[src/rtl/ws2812_frame_buf_if.sv]
// Pixel write / commit bus and downstream pixel stream of the WS2812 frame buffer.
// master: host plus serializer side; slave: the frame buffer.
interface ws2812_frame_buf_if #(
    parameter int unsigned NumLeds = 8
);
    localparam int unsigned IdxW = (NumLeds > 1) ? $clog2(NumLeds) : 1;
    localparam int unsigned PixW = 24;
    localparam int unsigned BriW = 8;

    logic            wr_en;
    logic [IdxW-1:0] wr_addr;
    logic [PixW-1:0] wr_rgb;
    logic            commit;
    logic [BriW-1:0] brightness;
    logic            px_valid;
    logic            px_ready;
    logic [PixW-1:0] px_color;
    logic            px_last;
    logic            busy;
    logic            frame_done;

    modport master (
        output wr_en, wr_addr, wr_rgb, commit, brightness, px_ready,
        input  px_valid, px_color, px_last, busy, frame_done
    );

    modport slave (
        input  wr_en, wr_addr, wr_rgb, commit, brightness, px_ready,
        output px_valid, px_color, px_last, busy, frame_done
    );
endinterface

[src/rtl/ws2812_frame_buf.sv]
// Double-buffered WS2812 frame store: host writes a shadow buffer, commit snapshots
// it into the active buffer, which is streamed out brightness-scaled in GRB order.
module ws2812_frame_buf #(
    parameter int unsigned NumLeds   = 8,
    parameter int unsigned GapCycles = 32'd3500
) (
    input  logic              clk,
    input  logic              rst_n,
    ws2812_frame_buf_if.slave bus
);
    localparam int unsigned IdxW = (NumLeds > 1) ? $clog2(NumLeds) : 1;
    localparam int unsigned PixW = 24;
    localparam int unsigned BriW = 8;
    localparam int unsigned CntW = 32;
    localparam logic [IdxW-1:0] LastIdx = IdxW'(NumLeds - 1);
    localparam logic [CntW-1:0] GapLast = CntW'(GapCycles - 1);

    typedef enum logic [1:0] {Idle, Load, Stream, Gap} state_t;

    state_t          state;
    logic            pending;
    logic [IdxW-1:0] idx;
    logic [CntW-1:0] gap_cnt;
    logic [BriW-1:0] bri_q;
    logic [PixW-1:0] shadow [NumLeds];
    logic [PixW-1:0] active [NumLeds];
    logic [IdxW-1:0] idx_nxt_c;

    assign idx_nxt_c = idx + IdxW'(1);

    // (c * (bri + 1)) >> 8 keeps bri = 255 exact and bri = 0 fully dark
    function automatic logic [7:0] scale_ch(input logic [7:0] c, input logic [BriW-1:0] bri);
        return 8'((16'(c) * (16'(bri) + 16'd1)) >> 8);
    endfunction

    function automatic logic [PixW-1:0] scale_px(input logic [PixW-1:0] rgb,
                                                 input logic [BriW-1:0] bri);
        return {scale_ch(rgb[15:8], bri), scale_ch(rgb[23:16], bri), scale_ch(rgb[7:0], bri)};
    endfunction

    // Host-side shadow buffer; out-of-range addresses are dropped
    always_ff @(posedge clk or negedge rst_n) begin
        if (!rst_n) begin
            for (int i = 0; i < int'(NumLeds); i++) shadow[i] <= '0;
        end else if (bus.wr_en && (CntW'(bus.wr_addr) < NumLeds)) begin
            shadow[bus.wr_addr] <= bus.wr_rgb;
        end
    end

    // Frame sequencer: snapshot, stream with backpressure, then enforce the latch gap
    always_ff @(posedge clk or negedge rst_n) begin
        if (!rst_n) begin
            state          <= Idle;
            pending        <= 1'b0;
            idx            <= '0;
            gap_cnt        <= '0;
            bri_q          <= '0;
            bus.px_valid   <= 1'b0;
            bus.px_color   <= '0;
            bus.px_last    <= 1'b0;
            bus.busy       <= 1'b0;
            bus.frame_done <= 1'b0;
            for (int i = 0; i < int'(NumLeds); i++) active[i] <= '0;
        end else begin
            bus.frame_done <= 1'b0;
            pending        <= pending | bus.commit;
            case (state)
                Idle: begin
                    if (pending) begin
                        // a commit landing on this edge re-arms for the following frame
                        pending  <= bus.commit;
                        bri_q    <= bus.brightness;
                        bus.busy <= 1'b1;
                        state    <= Load;
                        for (int i = 0; i < int'(NumLeds); i++) active[i] <= shadow[i];
                    end
                end
                Load: begin
                    idx          <= '0;
                    bus.px_color <= scale_px(active[0], bri_q);
                    bus.px_valid <= 1'b1;
                    bus.px_last  <= (NumLeds == 1);
                    state        <= Stream;
                end
                Stream: begin
                    if (bus.px_ready) begin
                        if (idx == LastIdx) begin
                            bus.px_valid   <= 1'b0;
                            bus.px_last    <= 1'b0;
                            bus.frame_done <= 1'b1;
                            gap_cnt        <= '0;
                            state          <= Gap;
                        end else begin
                            idx          <= idx_nxt_c;
                            bus.px_color <= scale_px(active[idx_nxt_c], bri_q);
                            bus.px_last  <= (idx_nxt_c == LastIdx);
                        end
                    end
                end
                Gap: begin
                    if (gap_cnt == GapLast) begin
                        bus.busy <= 1'b0;
                        state    <= Idle;
                    end else begin
                        gap_cnt <= gap_cnt + CntW'(1);
                    end
                end
                default: state <= Idle;
            endcase
        end
    end
endmodule
[src/flat_wrapper.sv]
// flat-port wrapper written by rule: the top's interface ports become plain ports
module ws2812_frame_buf_flat 
#(
    parameter int unsigned NumLeds   = 8,
    parameter int unsigned GapCycles = 32'd3500
)
  (clk, rst_n, bus_wr_en, bus_wr_addr, bus_wr_rgb, bus_commit, bus_brightness, bus_px_ready, bus_px_valid, bus_px_color, bus_px_last, bus_busy, bus_frame_done);
  ws2812_frame_buf_if #(.NumLeds(NumLeds)) bus_i ();
  input  logic clk;
  input  logic rst_n;
  input wire logic [$bits(bus_i.wr_en)-1:0] bus_wr_en;
  input wire logic [$bits(bus_i.wr_addr)-1:0] bus_wr_addr;
  input wire logic [$bits(bus_i.wr_rgb)-1:0] bus_wr_rgb;
  input wire logic [$bits(bus_i.commit)-1:0] bus_commit;
  input wire logic [$bits(bus_i.brightness)-1:0] bus_brightness;
  input wire logic [$bits(bus_i.px_ready)-1:0] bus_px_ready;
  output wire logic [$bits(bus_i.px_valid)-1:0] bus_px_valid;
  output wire logic [$bits(bus_i.px_color)-1:0] bus_px_color;
  output wire logic [$bits(bus_i.px_last)-1:0] bus_px_last;
  output wire logic [$bits(bus_i.busy)-1:0] bus_busy;
  output wire logic [$bits(bus_i.frame_done)-1:0] bus_frame_done;
  assign bus_i.wr_en = bus_wr_en;
  assign bus_i.wr_addr = bus_wr_addr;
  assign bus_i.wr_rgb = bus_wr_rgb;
  assign bus_i.commit = bus_commit;
  assign bus_i.brightness = bus_brightness;
  assign bus_i.px_ready = bus_px_ready;
  assign bus_px_valid = bus_i.px_valid;
  assign bus_px_color = bus_i.px_color;
  assign bus_px_last = bus_i.px_last;
  assign bus_busy = bus_i.busy;
  assign bus_frame_done = bus_i.frame_done;
  ws2812_frame_buf #(.NumLeds(NumLeds), .GapCycles(GapCycles)) u_core (.clk(clk), .rst_n(rst_n), .bus(bus_i));
endmodule
[config.mk]
export PLATFORM = ihp-sg13g2
export DESIGN_NAME = ws2812_frame_buf_flat
export DESIGN_NICKNAME = d
export VERILOG_FILES = /design/src/rtl/ws2812_frame_buf_if.sv /design/src/rtl/ws2812_frame_buf.sv /design/src/flat_wrapper.sv
export SDC_FILE = /design/constraint.sdc
export NUM_CORES = 1
export LEC_CHECK = 0
export BUFFER_PORTS_ARGS = -buffer_cell sg13g2_buf_1
export CORE_MARGIN = 25
export CORE_UTILIZATION = 45
export CTS_CLUSTER_DIAMETER = 100
export DETAILED_ROUTE_END_ITERATION = 16
export PLACE_DENSITY = 0.72
export SETUP_SLACK_MARGIN = 0.15
export SLEW_MARGIN = 15
export SYNTH_ARGS = -nofsm -noshare
export SYNTH_HDL_FRONTEND = slang
export SYNTH_SLANG_ARGS = --single-unit
[constraint.sdc]
create_clock -name clk -period 7.27 [get_ports clk]
set_input_delay 1.0905 -clock clk [delete_from_list [all_inputs] [get_ports clk]]
set_output_delay 1.0905 -clock clk [all_outputs]
set_load 0.03 [all_outputs]
-- Word level (Yosys, flattened, before mapping)
Cells that the tools add are included.
- flip-flop bits (word level): 458
- bits of input ports: 40
- output and inout bits: 28
- word-level logic and storage cells: 100
- add/subtract/negate cells: 3
- multipliers: 6
- $lt $le $gt $ge: 3
- equal/unequal tests: 12
- mux-type cells: 35
- bitwise gates (word level): 3
- reduce and logical (&&, ||, !) cells: 12
- operator list (operator ; number):
    192-bit bitwise mux ; 1
    24-bit two-way mux ; 5
    8-bit by 16-bit multiplier with 16-bit output ; 6
    32-bit two-way mux ; 3
    24-bit binary-select mux with 3-bit select ; 1
    24-bit demux with 3-bit select ; 1
    32-bit case mux with 2 select lines ; 1
    24-bit case mux with 2 select lines ; 1
    32-bit by 1-bit adder with 32-bit output, second input constant ; 1
    32-bit by 12-bit equality test with 1-bit output, second input constant ; 1
    1-bit two-way mux ; 11
    8-bit by 1-bit adder with 9-bit output, second input constant ; 1
    3-bit AND reduction ; 3
    4-bit >= comparator, second input constant ; 2
    2-bit two-way mux ; 4
    3-bit inverter with 4-bit output ; 2
    2-bit case mux with 4 select lines ; 1
    4-bit AND reduction ; 2
    3-bit equality test, second input constant ; 2
    3-bit two-way mux ; 2
    2-bit by 1-bit != test with 1-bit output, second input constant ; 3
    2-bit != test, second input constant ; 3
    1-bit case mux with 2 select lines ; 3
    3-bit case mux with 2 select lines ; 1
    other kinds (9) ; 13

-- Depth between registers and ports, before layout
Gate-level depths: netlist of the first run.
- depth after elaboration: 9
- gate-level depth with buffers: 30
- depth with buffers taken out: 19

-- Worst setup path after synthesis of the first run
Ideal clock, no wire load.
- path kind: register -> register
- from: register u_core.idx[1]
- to: register u_core.bus.px_color[3] (netlist name)
- library setup time: 0.117 ns
- data arrival time: 3.301 ns
- required time: 7.153 ns
- setup slack: 3.852 ns
- cell stages (with the launch flop): 29
- buffers on the path: 9
- period minus slack after synthesis: 3.418 ns
- cells stage by stage: dfrbpq_1 > buf_16 > and2_1 > buf_8 > xnor2_1 > buf_8 > buf_16 > buf_16 > mux2_1 > buf_8 > nand2_1 > buf_4 > a21o_1 > a221oi_1 > xnor2_1 > xnor2_1 > xor2_1 > mux2_1 > a221oi_1 > nand4_1 > a22oi_1 > or3_1 > buf_8 > buf_16 > nor4_1 > o21ai_1 > nand4_1 > a221oi_1 > a21o_1
- word-level cells in the longest chain between the ends: 9
- elaborated cells between the ends (all ways): 12
- classes of those cells: add/sub (1); mul (1); eq/ne (2); mux (6); bitwise (1); reduce/logical (1)
- ends and longest elaborated chain (element ; RTL line ; source):
    start, declared ; ws2812_frame_buf.sv:22 ; logic [IdxW-1:0] idx;
    start signal, assigned ; ws2812_frame_buf.sv:94 ; idx <= idx_nxt_c;
    3-bit by 1-bit adder with 3-bit output ; ws2812_frame_buf.sv:29 ; assign idx_nxt_c = idx + IdxW'(1);
    3-bit inverter with 4-bit output (implied by the code) ; ws2812_frame_buf.sv:95 ; bus.px_color <= scale_px(active[idx_nxt_c], bri_q);
    24-bit binary-select mux with 3-bit select ; ws2812_frame_buf.sv:95 ;
    24-bit two-way mux (implied by the code) (2 in a row) ; ws2812_frame_buf.sv:95 ;
    8-bit by 16-bit multiplier with 16-bit output ; ws2812_frame_buf.sv:33 ; return 8'((16'(c) * (16'(bri) + 16'd1)) >> 8);
    24-bit two-way mux ; ws2812_frame_buf.sv:87 ; if (idx == LastIdx) begin
    24-bit two-way mux ; ws2812_frame_buf.sv:86 ; if (bus.px_ready) begin
    24-bit case mux with 2 select lines ; ws2812_frame_buf.sv:67 ; case (state)
Several ways; a longest one is shown, not always the timed one. The select of a mux whose other input is x is not followed.
A chain may end at the register's enable or synchronous reset.

-- Final worst setup path of the first run
- from: register u_core.bri_q[0]
- to: register u_core.bus.px_color[5] (netlist name)
- word-level cells in the longest chain between the ends: 5
- elaborated cells between the ends (all ways): 6
- classes of those cells: add/sub (1); mul (2); mux (3)
- ends and longest elaborated chain (element ; RTL line ; source):
    start, declared ; ws2812_frame_buf.sv:24 ; logic [BriW-1:0] bri_q;
    start signal, assigned ; ws2812_frame_buf.sv:72 ; bri_q <= bus.brightness;
    8-bit by 1-bit adder with 9-bit output (*) ; ws2812_frame_buf.sv:33 ;
    8-bit by 16-bit multiplier with 16-bit output ; ws2812_frame_buf.sv:33 ;
    24-bit two-way mux ; ws2812_frame_buf.sv:87 ;
    24-bit two-way mux ; ws2812_frame_buf.sv:86 ;
    24-bit case mux with 2 select lines (*) ; ws2812_frame_buf.sv:67 ;
Every way passes the cells marked *; elsewhere a longest branch is shown, timed or not. The select of a mux whose other input is x is not followed.

==> results.ini, run 1 <==
[synthesis]
ys_types = 41
synth_ff_type = dfrbpq_1
synth_top_area_frac = 0.320
yosysSeqAreaShare = 0.320
syn_inst = 4783
postSynthAreaPerCell_um2 = 14.7
synthTopCellsByCount = 484 x mux2_1, 477 x nand2_1, 458 x dfrbpq_1
yosys.cell_count.top_type = mux2_1
ys_warn_count = 1
synth_top_cell_by_area = dfrbpq_1
synthTopCellsByArea = dfrbpq_1 32%, mux2_1 13%, xnor2_1 6.4%, o21ai_1 5.9%, nand2_1 4.9%
netlist_area_um2 = 70200
syn_nets = 4823
synth_seq_cells = 458

[detailed_routing]
ant_nets = 0
dr.pass1.iters = 5
drcViolationCount = 0
routedWlPerCell_um = 32.8
drt-total-wl_um = 157000
drt-initial-drc-count = 2737
vias_per_cell = 7.21
vias = 34500

[worst_setup_path]
cp_max_fo = 8
crit_arrival_ns = 5.24
rr_startpoint = u_core.bri_q[0]
reg2reg_slack_ns = 2.26
rr_worst_depth = 23
r2r-end = u_core.bus.px_color[5]
setup.worst_path.end_class = flop
cp-start-kind = flop
worstSetupPathType = reg2reg
required_ns = 7.50

[placed_design]
port_buffers = 67
hpwl_um = 124000
place_congestion = 0.554

[cells_and_area]
drive_gt1_frac = 0.0255
nets = 4821
antenna_cells = 0
area_growth_pct = 2.02
seq_area_um2 = 22400
finalCoreUtilization = 0.462
multiInputGateArea_um2 = 41000
nFillCells = 9007

[floorplanning]
start_util = 0.453
num_rows = 104
core_um2 = 155000
ios = 68
die_area_um2 = 198000
die_x_um = 445
tap_cells = 0
die_h_um = 445

[power_and_ir_drop]
power.switching_fraction = 0.191
p_total_mw = 7.35
intPower_mw = 5.95
p_comb_frac = 0.135
ir_worst_vdd_mv = 1.75
powerDensity_nw_per_um2 = 103
clock_power_share = 0.332
p_sw_mw = 1.40
power_leakage_nw = 5620
pwr-share-seq = 0.533

[global_route]
track_usage = 0.100
grt-ovfl-total = 0
antenna_found_initial = 0
grt_pass1_wl_um = 236000
grt_max_degree = 17
grt_pass1_vias = 33400

[worst_hold_path]
hold_path.startpoint = u_core.bus.px_color[2]
whs_endpoint = u_core.bus.px_color[2]
worstHoldPathCells = 2
hold_path.class = reg2reg

[sta]
fin_crit_sh = 0.689
drv_fanout = 1
worst_pin_slew_ns = 0.832
rsz0062_at_grt = no
fin_setup_tns_ns = 0
max_freq_mhz = 200
min_period_ns = 5.01
setup-violations-final = 0
relSlewSlack = 0.668
clock_skew_ns = 0.0300
hold_violations = 0
slew_violations = 0

[clocking]
cts_sinks = 458
cts.path.max_buffers = 3
clkSlewWorstSetupHoldPaths_ns = 0.03
cts_made_buffers = 76
clk_latency_ns = 0.35
cts_tree = built
cts-root-buf = buf_16
htree_levels = 4
postCtsResizedCells = 0
cts_hold_buf = 0
postCtsSetupRepairBufs = 0

[job]
max-cap-violations = 0

[outcome]
outcome = finished with violations
violations = max-fanout violations

## layout make-up
class | instances | area share
multi-input cells | 3607 | 0.572
flip-flops and latches | 458 | 0.313
repair buffers | 527 | 0.0535
clock buffers | 83 | 0.0523
inverters | 111 | 0.00856
clock inverters | 2 | 0.000253
## worst max path at each step
stage / startpoint / end / depth (start not counted)
2_1_floorplan: u_core.idx[1] / u_core.bus.px_color[3] / 28
3_3_place_gp: u_core.idx[0] / u_core.bus.px_color[22] / 23
3_5_place_dp: u_core.idx[0] / u_core.bus.px_color[22] / 25
4_1_cts: u_core.idx[0] / u_core.bus.px_color[22] / 25
5_1_grt: u_core.bri_q[0] / u_core.bus.px_color[5] / 23
6_report: u_core.bri_q[0] / u_core.bus.px_color[5] / 23
## power by group through the flow
| stage | combinational, mW | sequential (mW) | clock, mW |
|---|---|---|---|
| 2_1_floorplan | 0.864 | 3.92 | 0 |
| 3_3_place_gp | 0.974 | 3.94 | 0 |
| 3_5_place_dp | 0.990 | 3.95 | 0 |
| 4_1_cts | 0.996 | 3.92 | 2.45 |
| 5_1_grt | 1.06 | 3.95 | 2.54 |
| 6_report | 0.994 | 3.92 | 2.44 |
## routing by layer
layer	wire, µm	global-route usage
Metal2	71500	0.229
Metal3	73500	0.172
Metal4	11300	0.00542
Metal5	683	0.000344
## flip-flops by register name, summed over array words and instances (netlist names), 2 cells and up
signal,count
u_core.active,192
u_core.shadow,192
u_core.gap_cnt,32
u_core.bus.px_color,24
u_core.bri_q,8
u_core.idx,3
u_core.state,2
## stage by stage
step                area, µm²  cells  hold WS [ns]  setup slack, ns
finish                  71600   4788         0.279             2.26
global route            71600   4788         0.294             1.99
CTS                     71600   4788         0.217             2.30
detailed placement      67900   4703         0.277             2.38
global placement        67900   4703         0.272             2.56
floorplan               70200   4783         0.281             3.85
## cells by family after synthesis
logic type / synth area share
xor gates and xnor gates: 0.0873
and+or+nand+nor: 0.198
muxes: 0.149
buffers and inverters: 0.0967
DFF: 0.320
AOI/OAI and AO/OA: 0.150
## cell usage in the layout, fill, tap and decap left out, types with 122 or more instances in the layout
cell,synthesis,layout
buf_1,361,524
mux2_1,484,484
nand2_1,477,477
dfrbpq_1,458,458
o21ai_1,456,456
nor2_1,360,360
xnor2_1,308,308
a21oi_1,269,269
nand3_1,151,151
and2_1,122,122
## worst max-delay path, cell delays in order, from the launching register on
cell and delay [ns]:
dfrbpq_1 0.21, buf_1 0.17, buf_1 0.24, buf_1 0.20
buf_1 0.17, nor2b_1 0.60, a22oi_1 0.32, a22oi_1 0.25
o21ai_1 0.11, a21oi_1 0.17, nand3b_1 0.14, mux2_1 0.14
a221oi_1 0.39, nor2_1 0.16, o21ai_1 0.12, a221oi_1 0.15
o21ai_1 0.30, nand3_1 0.23, a22oi_1 0.16, and4_1 0.19
nor3_1 0.06, xnor2_1 0.10, a221oi_1 0.17, nor2b_2 0.14
Note: power is estimated with default switching activity, not from simulation.
==> inputs of run 2 (changes only) <==
ABC_AREA = 1   (was unset)
clock period = 4.83 ns   (was 7.27 ns; I/O delays follow)
==> run 2 against run 1 <==
The flow still finishes with violations (max-fanout violations); core utilization increased by 1.6 points; synthesized area decreased by 15%; cell count decreased by 2.3%; global-route usage decreased by 1.0 points; die area decreased by 13%; via count decreased by 16%; wire length decreased by 24%; count of clock-buffer cells in the layout decreased by 1; clock skew decreased by 0.015 ns; sequential cell count unchanged; synthesized cell count decreased by 6.7%.
==> results.ini, run 2 <==
[worst_setup_path]
path_common_cell = nand2_1
rr_worst_depth = 35  ; +52%
rr_startpoint = u_core.idx[1]
cp-start-kind = flop
worstSetupPathType = reg2reg
setup.worst_path.end_class = flop
slowest_stage = nand2_1
startpoint = u_core.idx[1]
crit_arrival_ns = 4.25  ; -0.99 ns
reg2reg_slack_ns = 0.77  ; -1.48 ns
required_ns = 5.02  ; -2.48 ns
cp_max_fo = 8  ; unchanged
cpPeakStageDelay_ns = 0.30  ; -0.30 ns
r2r-end = u_core.bus.px_color[15]

[placed_design]
place_congestion = 0.479  ; -14%
hpwl_um = 96000  ; -23%
port_buffers = 67  ; unchanged

[global_route]
track_usage = 0.0898  ; -0.0105
grt-ovfl-total = 0  ; unchanged
metal2_usage = 0.216  ; -0.0123
grt_max_degree = 17  ; unchanged
grt_busiest_layer = Metal2
grt_pass1_vias = 28500  ; -15%
grt_pass1_wl_um = 187000  ; -21%
antenna_found_initial = 0  ; unchanged
use_metal4 = 0.00105  ; -0.00437
metal3_usage = 0.148  ; -0.0238

[job]
max-cap-violations = 0  ; unchanged

[detailed_routing]
dr.pass1.iters = 5  ; unchanged
metal2_length_um = 60900  ; -15%
routedWlPerCell_um = 25.6  ; -22%
vias_per_cell = 6.23  ; -14%
dr_wl_metal4_um = 4700  ; -58%
drcViolationCount = 0  ; unchanged
ant_nets = 0  ; unchanged
vias = 29100  ; -16%
wl_metal3_um = 54300  ; -26%
drt-total-wl_um = 120000  ; -24%
drt-initial-drc-count = 1682  ; -39%

[cells_and_area]
seq_area_um2 = 22400  ; unchanged
largestRegisters = u_core.active (192), u_core.shadow (192), u_core.gap_cnt (32)
finalCoreUtilization = 0.479  ; +0.0165
multiInputGateArea_um2 = 31800  ; -22%
nets = 4712  ; -2.3%
nFillCells = 7838  ; -13%
area_growth_pct = 5.71
drive_gt1_frac = 0.0515  ; +0.0260
final_common_cell = nand2_1
antenna_cells = 0  ; unchanged
final_cell_mix = 925 x nand2_1, 458 x dfrbpq_1, 436 x nor2_1

[outcome]
violations = max-fanout violations
outcome = finished with violations

[worst_hold_path]
worstHoldPathCells = 2  ; unchanged
whs_endpoint = u_core.bus.px_color[7]
hold_path.startpoint = u_core.bus.px_color[7]
hold_path.class = reg2reg

[synthesis]
syn_inst = 4464  ; -6.7%
yosysSeqAreaShare = 0.375  ; +0.0556
postSynthAreaPerCell_um2 = 13.4  ; -8.7%
synth_ff_type = dfrbpq_1
netlist_area_um2 = 59800  ; -15%
synth_xor_area_frac = 0.0884  ; +0.00111
synth_top_cell_by_area = dfrbpq_1
synth_seq_cells = 458  ; unchanged
ys_types = 35  ; -15%
synthTopCellsByArea = dfrbpq_1 38%, nand2_1 11%, xnor2_1 5.3%, nand3_1 5.3%, nor2_1 5.3%
yosys.cell_count.top_type = nand2_1
synth_top_area_frac = 0.375  ; +0.0556
synthMuxAreaShare = 0.0473  ; -0.101
syn_nets = 4504  ; -6.6%
synthTopCellsByCount = 925 x nand2_1, 458 x dfrbpq_1, 436 x nor2_1
synth_compound_area_frac = 0.107  ; -0.0428
yosys.area_share.simple = 0.290  ; +0.0919
synth_comb_area_leader = simple AND/OR/NAND/NOR gates
ys_warn_count = 1  ; unchanged

[clocking]
clk_latency_ns = 0.33  ; -0.02 ns
cts-root-buf = buf_16
cts_tree = built
cts.path.max_buffers = 3  ; unchanged
clkSlewWorstSetupHoldPaths_ns = 0.02  ; about the same
cts_made_buffers = 76  ; unchanged
cts_hold_buf = 0  ; unchanged
htree_levels = 4  ; unchanged
cts_sinks = 458  ; unchanged
postCtsResizedCells = 0  ; unchanged
postCtsSetupRepairBufs = 0  ; unchanged

[sta]
hold_violations = 0  ; unchanged
fin_crit_sh = 0.840  ; +0.150
clock_skew_ns = 0.0153  ; -0.0147 ns
max_freq_mhz = 247  ; +24%
relSlewSlack = 0.780  ; +0.111
drv_fanout = 1  ; unchanged
worst_pin_slew_ns = 0.552  ; -0.279 ns
rsz0062_at_grt = no
min_period_ns = 4.06  ; -0.956 ns
fin_setup_tns_ns = 0  ; unchanged
setup-violations-final = 0  ; unchanged
holdWs_ns = 0.284  ; +0.00449 ns
slew_violations = 0  ; unchanged

[floorplanning]
start_util = 0.453  ; about the same
die_x_um = 415  ; -6.8%
ios = 68  ; unchanged
tap_cells = 0  ; unchanged
die_area_um2 = 172000  ; -13%
num_rows = 96  ; -7.7%
core_um2 = 132000  ; -15%
die_h_um = 415  ; -6.8%

## run 2: cells by family (layout without fill, tap and decap cells)
logic type / Yosys count / count (layout)
compound gates: 662 / 662
xor+xnor: 364 / 364
buf+inv: 680 / 896
flops: 458 / 458
mux: 156 / 156
simple gates: 2144 / 2144
## run 2: metal layers
metal	share of wire	vias up
Metal3	0.45	738
Metal4	0.039	4
Metal1	-	15100
Metal5	0.00030	-
Metal2	0.51	13300
## run 2: stage by stage
stage          area [µm²]  worst slack [ns]  instances
2_1_floorplan       59800              1.94       4464
3_3_place_gp        59500             0.909       4594
3_5_place_dp        59500             0.788       4594
4_1_cts             63200             0.777       4680
5_1_grt             63200             0.261       4680
6_report            63200             0.774       4680
## run 2: how the worst max path moves through the flow
| stage | to | cells past startpoint | slack (ns) |
|---|---|---|---|
| 2_1_floorplan | u_core.bus.px_color[21] | 30 | 1.94 |
| 3_3_place_gp | u_core.bus.px_color[13] | 35 | 0.91 |
| 3_5_place_dp | u_core.bus.px_color[13] | 35 | 0.79 |
| 4_1_cts | u_core.bus.px_color[15] | 35 | 0.78 |
| 5_1_grt | u_core.bus.px_color[15] | 35 | 0.26 |
| 6_report | u_core.bus.px_color[15] | 35 | 0.77 |
## run 2: area by class of cell
| class | instances | area share |
|---|---|---|
| Clock buffer | 82 | 0.0585 |
| Clock inverter | 4 | 0.000545 |
| Inverter | 443 | 0.0400 |
| Multi-Input combinational cell | 3326 | 0.504 |
| Sequential cell | 458 | 0.355 |
| Timing Repair Buffer | 367 | 0.0423 |
## run 2: worst max-delay path: cells and delay by family, from the launching register on
family | cells | cell delay, ns
AND/OR/NAND/NOR | 25 | 2.32
buffers and inverters | 6 | 1.02
flip-flops | 1 | 0.24
AO/OA/AOI/OAI | 3 | 0.19
XOR/XNOR | 1 | 0.14
Power of run 2 is not shown: default switching activity piles up to over one toggle a cycle in this logic, so the estimate is an artifact.
==> inputs of run 3 (changes only) <==
ABC_AREA = 0   (was 1)
PLACE_DENSITY = 0.74   (was 0.72)
clock period = 3.7 ns   (was 4.83 ns; I/O delays follow)
==> run 3 against run 2 <==
Largest cell class unchanged; worst setup slack got worse by 0.69 ns; sequential share of layout area decreased by 6.6 points; worst hold slack got worse by 0.0040 ns; via count increased by 27%; cell area increased by 23%; clock skew increased by 0.022 ns; the flow still finishes with violations (max-fanout violations); wire length increased by 38%; first-iteration DRC count increased by 69%; cell count increased by 16%; fmax increased by 12%; register-to-register slack got worse by 0.69 ns.
==> results.ini, run 3 (same netlist as run 1, synthesis figures left out) <==
[global_route]
grt-ovfl-total = 0  ; unchanged
antenna_found_initial = 0  ; unchanged
grt_pass1_vias = 35100  ; +23%
grt_pass1_wl_um = 246000  ; +32%
grt_max_degree = 17  ; unchanged
track_usage = 0.104  ; +0.0147

[sta]
drv_fanout = 1  ; unchanged
slew_violations = 0  ; unchanged
min_period_ns = 3.61  ; -0.443 ns
setup-violations-final = 0  ; unchanged
max_freq_mhz = 277  ; +12%
fin_setup_tns_ns = 0  ; unchanged
fin_crit_sh = 0.977  ; +0.137
hold_violations = 0  ; unchanged
worst_slack_ns = 0.0869  ; -0.687 ns
clock_skew_ns = 0.0378  ; +0.0225 ns
holdWs_ns = 0.280  ; -0.00401 ns
worst_pin_slew_ns = 0.744  ; +0.192 ns
relSlewSlack = 0.703  ; -0.0764
rsz0062_at_grt = yes

[floorplanning]
ios = 68  ; unchanged
core_um2 = 155000  ; +17%
start_util = 0.453  ; about the same
num_rows = 104  ; +8.3%
die_x_um = 445  ; +7.3%
die_h_um = 445  ; +7.3%
tap_cells = 0  ; unchanged
die_area_um2 = 198000  ; +15%

[placed_design]
hpwl_um = 130000  ; +36%
dp.cells = 5206  ; +13%
place_worst_setup_slack_ns = -0.0928  ; -0.881 ns
place_congestion = 0.548  ; +14%
port_buffers = 67  ; unchanged

[power_and_ir_drop]
p_total_mw = 14.9
power_leakage_nw = 5330
powerDensity_nw_per_um2 = 192
ir_worst_vdd_mv = 5.47

[worst_setup_path]
critical_path_cell_count = 26  ; -26%
rr_worst_depth = 26  ; -26%
worstSetupPathType = reg2reg
rr_startpoint = u_core.idx[1]
reg2reg_slack_ns = 0.09  ; -0.69 ns
crit_buf_inv = 8  ; +2
crit_end = u_core.bus.px_color[22]
slowest_stage = dfrbpq_2
cpPeakStageDelay_ns = 0.26  ; -0.04 ns
cp-start-kind = flop
cp_max_fo = 8  ; unchanged
crit_arrival_ns = 3.82  ; -0.43 ns
startpoint = u_core.idx[1]
r2r-end = u_core.bus.px_color[22]
setup.worst_path.end_class = flop
path_common_cell = buf_1
critPathTopFamily = compound AO/OA/AOI/OAI gates
required_ns = 3.91  ; -1.11 ns

[detailed_routing]
drt-initial-drc-count = 2835  ; +69%
vias_per_cell = 6.84  ; +9.8%
drt-total-wl_um = 165000  ; +38%
metal2_length_um = 77400  ; +27%
routedWlPerCell_um = 30.5  ; +19%
drcViolationCount = 0  ; unchanged
ant_nets = 0  ; unchanged
dr.pass1.iters = 5  ; unchanged
vias = 37000  ; +27%
dr_wl_metal4_um = 13100  ; +180%
wl_metal3_um = 74000  ; +36%

[cells_and_area]
area_growth_pct = 10.5
finalNonFillerCells = 5414  ; +16%
largestRegisters = u_core.active (192), u_core.shadow (192), u_core.gap_cnt (32)
nets = 5446  ; +16%
drive_gt1_frac = 0.0755  ; +0.0240
antenna_cells = 0  ; unchanged
final_common_cell = buf_1
final_cell_mix = 926 x buf_1, 471 x nand2_1, 464 x mux2_1

[worst_hold_path]
hold_path.class = reg2reg

[clocking]
cts.path.max_buffers = 3  ; unchanged
clk_latency_ns = 0.35  ; +0.02 ns
cts_made_buffers = 78  ; +2.6%
clkSlewWorstSetupHoldPaths_ns = 0.02  ; about the same
cts_tree = built
cts-root-buf = buf_16
htree_levels = 4  ; unchanged
cts_sinks = 458  ; unchanged

[outcome]
violations = max-fanout violations
outcome = finished with violations

[job]
max-cap-violations = 0  ; unchanged

==> run 3: through the flow <==
stage | cell area [µm²] | utilization
3_5_place_dp | 72000 | 0.465
6_report | 77600 | 0.501
3_3_place_gp | 72000 | 0.465
2_1_floorplan | 70200 | -
5_1_grt | 77600 | 0.501
4_1_cts | 76400 | 0.493
==> run 3: timing repair <==
| action | CTS | global route |
|---|---|---|
| hold buffers | 0 | 0 |
| setup buffers | 40 | 80 |
| cloned | 0 | 0 |
| setup endpoints to repair | 17 | 21 |
| gates resized for setup | 48 | 128 |
| pin swaps | 33 | 130 |
==> run 3: how the worst min path moves through the flow <==
stage	start	endpoint	slack, ns	depth (start not counted)
final	u_core.bus.px_color[1]	u_core.bus.px_color[1]	0.28	2
after global routing	bus_commit	u_core.pending	0.24	3
after CTS	u_core.bus.px_color[8]	u_core.bus.px_color[8]	0.28	2
after detailed placement	u_core.bus.px_color[8]	u_core.bus.px_color[8]	0.28	2
after global placement	u_core.bus.px_color[8]	u_core.bus.px_color[8]	0.27	2
after floorplan	u_core.gap_cnt[14]	u_core.gap_cnt[14]	0.28	1
==> run 3: area by class of cell <==
class | count | area [µm²]
fillers | 8684 | 77400
multi-input cells | 3607 | 41200
flip-flops and latches | 458 | 22400
repair buffers | 1150 | 9450
clock buffers | 85 | 3830
inverters | 111 | 615
clock inverters | 3 | 27.2
==> run 3: worst register-to-register path, stage by stage (launching register included) <==
cell and delay (ns):
dfrbpq_2 0.26, buf_8 0.12, buf_8 0.10, mux4_1 0.17
buf_1 0.10, inv_1 0.03, mux2_2 0.16, buf_4 0.11
buf_1 0.09, a22oi_1 0.11, o21ai_1 0.09, a21o_2 0.18
and2_1 0.10, a221oi_1 0.24, nor2_1 0.11, a221oi_1 0.24
nor4_1 0.09, or3_1 0.16, buf_1 0.08, o21ai_1 0.11
nand3_1 0.13, a22oi_1 0.11, buf_2 0.12, a21oi_2 0.07
a21o_1 0.16, xor2_1 0.11, a21o_1 0.12
==> run 3: report_power, final <==
part / switching [mW] / internal, mW
Combinational: 1.04 / 1.23
Clock: 1.58 / 3.32
Sequential: 0.262 / 7.45
Total: 2.88 / 12.0
==> run 3: layer usage <==
layer | track usage | part of all wire
Metal2 | 0.248 | 0.47
Metal5 | 0.000979 | 0.0047
Metal4 | 0.00578 | 0.079
Metal3 | 0.171 | 0.45
